## src/rtl/digit_scan_if.sv

```systemverilog
// digit_scan_if: display data in, multiplexed 7-segment drive out.
interface digit_scan_if;
  logic        en;
  logic [23:0] digits;
  logic [5:0]  dp_mask;
  logic [6:0]  seg_n;
  logic        dp_n;
  logic [5:0]  an_n;
  logic [2:0]  digit_idx;
  logic        frame_tick;
  modport master (output en, digits, dp_mask, input seg_n, dp_n, an_n, digit_idx, frame_tick);
  modport slave  (input en, digits, dp_mask, output seg_n, dp_n, an_n, digit_idx, frame_tick);
endinterface

```

## src/rtl/digit_scan_demux.sv

```systemverilog
// digit_scan_demux: six-digit multiplexed 7-segment scanner with per-frame input snapshot.
// Define GHOST_BLANK_EN to dark the anodes for the first GAP cycles of every slot.
module digit_scan_demux #(
  parameter int DIV = 50000,
  parameter int GAP = 2
) (
  input logic clk,
  input logic rst_n,
  digit_scan_if.slave bus
);
  localparam int W = $clog2(DIV);
  logic [W-1:0] cnt;
  logic [2:0]   idx;
  logic [23:0]  snap_dig;
  logic [5:0]   snap_dp;
  logic [6:0]   seg;
  logic         dp;
  logic [5:0]   an;
  logic         ft;
  logic         slot_end;
  logic         wrap;
  logic         blank;
  logic [3:0]   cur;
  logic [6:0]   dec;
  assign slot_end = bus.en && cnt == W'(DIV - 1);
  assign wrap     = slot_end && idx == 3'd5;
  assign cur      = snap_dig[4*idx +: 4];
`ifdef GHOST_BLANK_EN
  assign blank = cnt < W'(GAP);
`else
  // GAP has no effect in this build; the compare is always false for legal GAP
  assign blank = GAP < 0;
`endif
  always_comb begin
    dec = 7'h7F;
    case (cur)
      4'd0: dec = 7'h40;
      4'd1: dec = 7'h79;
      4'd2: dec = 7'h24;
      4'd3: dec = 7'h30;
      4'd4: dec = 7'h19;
      4'd5: dec = 7'h12;
      4'd6: dec = 7'h02;
      4'd7: dec = 7'h78;
      4'd8: dec = 7'h00;
      4'd9: dec = 7'h10;
      default: dec = 7'h7F;
    endcase
  end
  always_ff @(posedge clk or negedge rst_n) begin
    if (!rst_n) begin
      cnt      <= '0;
      idx      <= '0;
      snap_dig <= '0;
      snap_dp  <= '0;
      ft       <= 1'b0;
      an       <= 6'h3F;
      seg      <= 7'h7F;
      dp       <= 1'b1;
    end else if (bus.en) begin
      cnt <= slot_end ? '0 : cnt + 1'b1;
      idx <= slot_end ? (idx == 3'd5 ? 3'd0 : idx + 3'd1) : idx;
      if (wrap) begin
        snap_dig <= bus.digits;
        snap_dp  <= bus.dp_mask;
      end
      ft  <= wrap;
      an  <= blank ? 6'h3F : ~(6'b1 << idx);
      seg <= dec;
      dp  <= ~snap_dp[idx];
    end else begin
      ft  <= 1'b0;
      an  <= 6'h3F;
      seg <= 7'h7F;
      dp  <= 1'b1;
    end
  end
  assign bus.seg_n      = seg;
  assign bus.dp_n       = dp;
  assign bus.an_n       = an;
  assign bus.digit_idx  = idx;
  assign bus.frame_tick = ft;
endmodule

```

## src/flat_wrapper.sv

```systemverilog
// flat-port wrapper written by rule: the top's interface ports become plain ports
module digit_scan_demux_flat 
#(
  parameter int DIV = 50000,
  parameter int GAP = 2
)
  (clk, rst_n, bus_en, bus_digits, bus_dp_mask, bus_seg_n, bus_dp_n, bus_an_n, bus_digit_idx, bus_frame_tick);
  digit_scan_if bus_i ();
  input logic clk;
  input logic rst_n;
  input wire logic [$bits(bus_i.en)-1:0] bus_en;
  input wire logic [$bits(bus_i.digits)-1:0] bus_digits;
  input wire logic [$bits(bus_i.dp_mask)-1:0] bus_dp_mask;
  output wire logic [$bits(bus_i.seg_n)-1:0] bus_seg_n;
  output wire logic [$bits(bus_i.dp_n)-1:0] bus_dp_n;
  output wire logic [$bits(bus_i.an_n)-1:0] bus_an_n;
  output wire logic [$bits(bus_i.digit_idx)-1:0] bus_digit_idx;
  output wire logic [$bits(bus_i.frame_tick)-1:0] bus_frame_tick;
  assign bus_i.en = bus_en;
  assign bus_i.digits = bus_digits;
  assign bus_i.dp_mask = bus_dp_mask;
  assign bus_seg_n = bus_i.seg_n;
  assign bus_dp_n = bus_i.dp_n;
  assign bus_an_n = bus_i.an_n;
  assign bus_digit_idx = bus_i.digit_idx;
  assign bus_frame_tick = bus_i.frame_tick;
  digit_scan_demux #(.DIV(DIV), .GAP(GAP)) u_core (.clk(clk), .rst_n(rst_n), .bus(bus_i));
endmodule
```

## config.mk

```make
export PLATFORM = asap7
export DESIGN_NAME = digit_scan_demux_flat
export DESIGN_NICKNAME = d
export VERILOG_FILES = /design/src/rtl/digit_scan_if.sv /design/src/rtl/digit_scan_demux.sv /design/src/flat_wrapper.sv
export SDC_FILE = /design/constraint.sdc
export NUM_CORES = 1
export LEC_CHECK = 0
export BUFFER_PORTS_ARGS = -buffer_cell BUFx4_ASAP7_75t_R
export CAP_MARGIN = 30
export CORE_ASPECT_RATIO = 0.5
export CORE_UTILIZATION = 30
export CORNER = BC
export DETAILED_ROUTE_END_ITERATION = 12
export SLEW_MARGIN = 20
export SYNTH_ARGS = -nofsm -noshare
export SYNTH_HDL_FRONTEND = slang
export SYNTH_SLANG_ARGS = --single-unit
```

## constraint.sdc

```tcl
# times in ps, capacitances in fF
create_clock -name clk -period 470 [get_ports clk]
set_input_delay 94 -clock clk [delete_from_list [all_inputs] [get_ports clk]]
set_output_delay 94 -clock clk [all_outputs]
set_load 0.5 [all_outputs]
```

==> out/metrics.yaml, run 1 <==
fin_util: 0.373
p_sw_frac: 0.277
fmax_mhz: 2850
grt_max_degree: 65
seqPwrFrac: 0.458
maxCapViolations: 0
core_sq_um: 153
finalHoldViolations: 0
critPathArrivalTime_ps: 382
syn_area_sq_um: 47.4
synth_most_common_cell: "DFFASRHQNx1"
drt_pass1_iterations: 3
drtIter0Drc: 80
slew_headroom: 0.496
drive_above_1_share: 0.344
worst_path_largest_cell_delay_ps: 56
tightest_slew_ps: 161
vdd_drop_max_v: 0.00188
vias_per_cell: 6.26
critPathKind: "in2reg"
drc: 0
fp.dieH_microns: 10.9
synthSimpleGateAreaFrac: 0.201
row_count: 32
yosys-top-cells-area: "DFFASRHQNx1, NAND2x1, OA21x2"
worstPathCellList: "BUFx4 -> INVx5 -> OR5x1 -> OR4x1 -> OR3x2 -> BUFx6f -> NAND2x1 -> OA21x2"
synthAdderAreaFrac: 0
wl_m4_microns: 65
synth_top_area_frac: 0.512
synth_xor_xnor_area_share: 0.0338
rr_worst_depth: 6
power.leakage_nw: 30.0
dp_hpwl_microns: 601
drtAntennaViolNets: 0
fin_worst_skew_ps: 2.50
synth_cell_types: 30
hp-class: "reg2reg"
grt_overflow_total: 0
grt_util_all_layers: 0.0501
nets: 451
cp-start-kind: "input pin"
io_buffers: 50
yosys.area.top_type: "DFFASRHQNx1"
clock-sinks: 64
h-tree-depth: 3
p_sw_w: 0.000143
wl_per_cell_microns: 1.73
drt-m2-wl_microns: 349
postCtsSetupRepairBufs: 0
p_comb_frac: 0.216
power.density_nw_per_um2: 9030
synth_comb_area_leader: "simple AND/OR/NAND/NOR gates"
async_reset_ff_frac: 1.00
dieArea_sq_um: 215
synth_seq_area_share: 0.512
finalCritPeriodShare: 0.746
final.min_clock_period_ps: 351
min_path_cells: 2
ys_ff_latch: 64
area_delta_synth_final_pct: 20.5
slowest_stage: "OR3x2"
num_antenna_cells: 0
start_util: 0.310
synth_compound_area_frac: 0.173
cts_tree: "done"
place_congestion: 0.536
routed_wl_microns: 840
synth_cells: 309
ctsHoldBuffers: 0
p_int_w: 0.000373
p_clk_frac: 0.327
outcome: "complete, no violations"
die_w_microns: 19.8
cts_buffers: 9
cts-root-buf: "BUFx4"
required_ps: 501
tns_ps: 0
post_cts_resized: 0
num_vias: 3040
rsz0062_at_grt: "false"
io_pins: 51
wl_m3_microns: 386
synthTopCellsByCount: "DFFASRHQNx1, NAND2x1, INVx1, OA21x2, OR3x1"
slew_viol_final: 0
synth_ff_type: "DFFASRHQNx1"
grt_pass1_wl_microns: 1380
ys.warnings.count: 1
insertion_delay_ps: 46
clk_pin_slew_worst_paths_ps: 15
finalSetupViolations: 0
avgSynthCellArea_sq_um: 0.153
clock_path_buffers: 2
grt_pass1_vias: 2814
cp_max_fo: 40
crit_path_end_kind: "flip-flop"
-- cell type report --
| class | count | area, sq um |
|---|---|---|
| tie cells | 64 | 2.80 |
| multi-input cells | 191 | 19.3 |
| repair buffers | 51 | 5.25 |
| inverters | 37 | 1.68 |
| clock inverters | 1 | 0.0875 |
| well taps | 64 | 1.87 |
| fillers | 729 | 95.9 |
| clock buffers | 14 | 1.81 |
| flip-flops and latches | 64 | 24.3 |
-- worst paths after layout --
| kind | to | from | slack (ps) |
|---|---|---|---|
| max | u_core.snap_dig[11] | bus_en | 119 |
| min | u_core.snap_dig[20] | u_core.snap_dig[20] | 47 |
| max reg2reg | u_core.snap_dig[11] | u_core.bus.digit_idx[0] | 141 |
| min reg2reg | u_core.snap_dig[20] | u_core.snap_dig[20] | 47 |
| max in group asynchronous | u_core.bus.an_n[4] | rst_n | 338 |
| min in group asynchronous | u_core.snap_dig[22] | rst_n | 69 |
-- cell families (layout without fill, tap and decap cells) --
| family | Yosys count | in the layout |
|---|---|---|
| buffers and inverters | 53 | 103 |
| and+or+nand+nor | 107 | 107 |
| AOI/OAI and AO/OA | 74 | 74 |
| xor gates and xnor gates | 10 | 10 |
| other | 1 | 64 |
| DFF | 64 | 64 |
-- cell usage in the layout, fill, tap and decap left out, types with 2 or more instances in the layout --
| master | Yosys | routed |
|---|---|---|
| AO221x1 | 3 | 3 |
| OR3x1 | 19 | 18 |
| INVx1 | 36 | 36 |
| OA21x2 | 36 | 36 |
| AOI22x1 | 2 | 2 |
| BUFx8 | 0 | 2 |
| OA211x2 | 8 | 8 |
| BUFx12 | 0 | 2 |
| OR2x2 | 10 | 10 |
| NAND2x1 | 47 | 47 |
| NOR2x1 | 6 | 6 |
| DFFASRHQNx1 | 64 | 64 |
| AO21x1 | 9 | 9 |
| AND3x1 | 5 | 5 |
| TIEHIx1 | 1 | 64 |
| XNOR2x2 | 7 | 7 |
| OR4x1 | 6 | 6 |
| BUFx4 | 0 | 59 |
| AND2x2 | 11 | 11 |
| XOR2x2 | 3 | 3 |
| OR5x1 | 2 | 2 |
| OAI21x1 | 11 | 11 |
-- per-layer routing --
| metal | track usage | share of wire | vias to the layer above |
|---|---|---|---|
| M7 | 0 | 0 | - |
| M6 | 0 | 0 | 0 |
| M5 | 0.0199 | 0.046 | 0 |
| M4 | 0.0238 | 0.077 | 47 |
| M3 | 0.0897 | 0.46 | 144 |
| M2 | 0.114 | 0.42 | 1678 |
| M1 | - | - | 1171 |
-- stage by stage --
stage / total power (W) / setup slack (ps) / instances / hold WS, ps / area [sq um]
3_5_place_dp: 0.000352 / 88.0 / 471 / 47.1 / 55.2
6_report: 0.000516 / 119 / 486 / 47.1 / 57.1
4_1_cts: 0.000518 / 130 / 486 / 47.3 / 57.1
3_3_place_gp: 0.000352 / 91.4 / 471 / 46.8 / 55.2
5_1_grt: 0.000531 / 114 / 486 / 48.7 / 57.1
2_1_floorplan: 0.000324 / 169 / 372 / 45.3 / 50.1
-- power by group through the flow --
| stage | clock (W) | combinational (W) | sequential [W] |
|---|---|---|---|
| final | 0.000168 | 0.000111 | 0.000236 |
| after floorplan | 0 | 0.0000897 | 0.000234 |
| after CTS | 0.000171 | 0.000112 | 0.000236 |
| after global placement | 0 | 0.000111 | 0.000241 |
| after global routing | 0.000177 | 0.000117 | 0.000238 |
| after detailed placement | 0 | 0.000112 | 0.000240 |
-- sequential cells by signal (all words and copies together) (netlist names) --
name	count
u_core.bus.digit_idx	3
u_core.bus.an_n	6
u_core.bus.dp_n	1
u_core.bus.frame_tick	1
u_core.bus.seg_n	7
u_core.snap_dp	6
u_core.snap_dig	24
u_core.cnt	16
-- worst max-delay path, delay by kind of cell --
family,cells,cell delay [ps]
AOI/OAI and AO/OA,1,17
buffers and inverters,3,63
and+or+nand+nor,4,178
(Power assumes the default switching activity.)
==> run 2, diff against run 1 <==
Clock period 470 ps to 300 ps, I/O delays scaled along.
==> out/metrics.yaml, run 2 (synthesis results as in run 1) <==
outcome: "complete, no violations"
tightest_slew_ps: 166
ctsHoldBuffers: 0
cp-start-kind: "flip-flop"
required_ps: 240
final.min_clock_period_ps: 250
power.density_nw_per_um2: 14000
routed_wl_microns: 830
dp.cells: 478
core_sq_um: 153
die_w_microns: 19.8
grt_pass1_vias: 2815
grt_max_degree: 65
regMostFlops: "u_core.snap_dig"
crit_start: "u_core.bus.digit_idx[1]"
critPathArrivalTime_ps: 190
h-tree-depth: 3
finalHoldViolations: 0
area_delta_synth_final_pct: 21.9
clk_pin_slew_worst_paths_ps: 16
drtAntennaViolNets: 0
final_cell_mix: "DFFASRHQNx1, TIEHIx1, BUFx4, NAND2x1"
vias_per_cell: 6.07
start_util: 0.310
rr_worst_depth: 7
wl_m4_microns: 55
insertion_delay_ps: 47
clock-sinks: 64
finalPower_w: 0.000808
nets: 458
fin_worst_skew_ps: 3.55
cp_max_fo: 25
maxCapViolations: 0
io_buffers: 50
drt-m2-wl_microns: 353
instances_no_fill: 494
rsz0062_at_grt: "false"
grt_pass1_wl_microns: 1370
tns_ps: 0
dieArea_sq_um: 215
place_congestion: 0.532
clock_path_buffers: 2
dp_hpwl_microns: 607
num_antenna_cells: 0
row_count: 32
grt_util_all_layers: 0.0499
drive_above_1_share: 0.356
post_cts_resized: 0
slew_headroom: 0.482
wl_per_cell_microns: 1.68
slew_viol_final: 0
cts-root-buf: "BUFx4"
grt_overflow_total: 0
vdd_drop_max_v: 0.00276
critPathKind: "reg2out"
finalCritPeriodShare: 0.832
wl_m3_microns: 386
fin_hold_ws_ps: 27.7
fp.dieH_microns: 10.9
io_pins: 51
postCtsSetupRepairBufs: 0
cts_tree: "done"
hp-class: "in2async"
drt_pass1_iterations: 2
power.leakage_nw: 30.9
largest_register_ffs: 24
drc: 0
fmax_mhz: 4010
crit_path_end_kind: "output port"
drtIter0Drc: 78
timing.rr.start: "u_core.bus.digit_idx[1]"
cts_buffers: 9
num_vias: 3000
finalSetupViolations: 0
-- run 2: per-stage QoR --
stage,setup slack [ps],util,area (sq um)
3_3_place_gp,36.0,0.365,55.9
2_1_floorplan,32.8,-,50.1
4_1_cts,48.7,0.377,57.8
6_report,50.5,0.377,57.8
5_1_grt,44.0,0.377,57.8
3_5_place_dp,33.1,0.365,55.9
-- run 2: report_power, final --
group          switching (W)  total, W  leakage, nW  internal [W]
clock               0.000121  0.000262         1.53      0.000141
sequential         0.0000354  0.000365         7.89      0.000329
combinational      0.0000759  0.000181         21.4      0.000105
total               0.000232  0.000808         30.9      0.000575
-- run 2: worst max-delay path, cell delays in order, from the launching register on --
cell and delay (ps):
DFFASRHQNx1 48, BUFx3 32, INVx1 31, BUFx4 29
-- run 2: layer usage --
layer,track usage,part of all wire,up-vias
M7,0,0,-
M2,0.114,0.43,1659
M3,0.0914,0.47,112
M5,0.0197,0.040,0
M4,0.0208,0.066,43
M1,-,-,1186
M6,0,0,0
-- run 2: layout make-up --
class / count / area (sq um)
clock buffer: 13 / 1.63
clock inverter: 3 / 0.262
fill: 752 / 95.3
inverter: 37 / 1.68
multi-input combinational: 191 / 19.3
sequential: 64 / 24.3
tap: 64 / 1.87
tie: 64 / 2.80
timing repair buffer: 58 / 5.92
-- run 2: path summary, 6_finish.rpt --
kind / end / slack (ps)
max: bus_digit_idx[1] / 50
max reg2reg: u_core.bus.seg_n[3] / 57
min reg2reg: u_core.snap_dig[22] / 47
max in group asynchronous: u_core.bus.seg_n[4] / 188
min in group clk: u_core.snap_dig[13] / 30
min: u_core.snap_dig[18] / 28
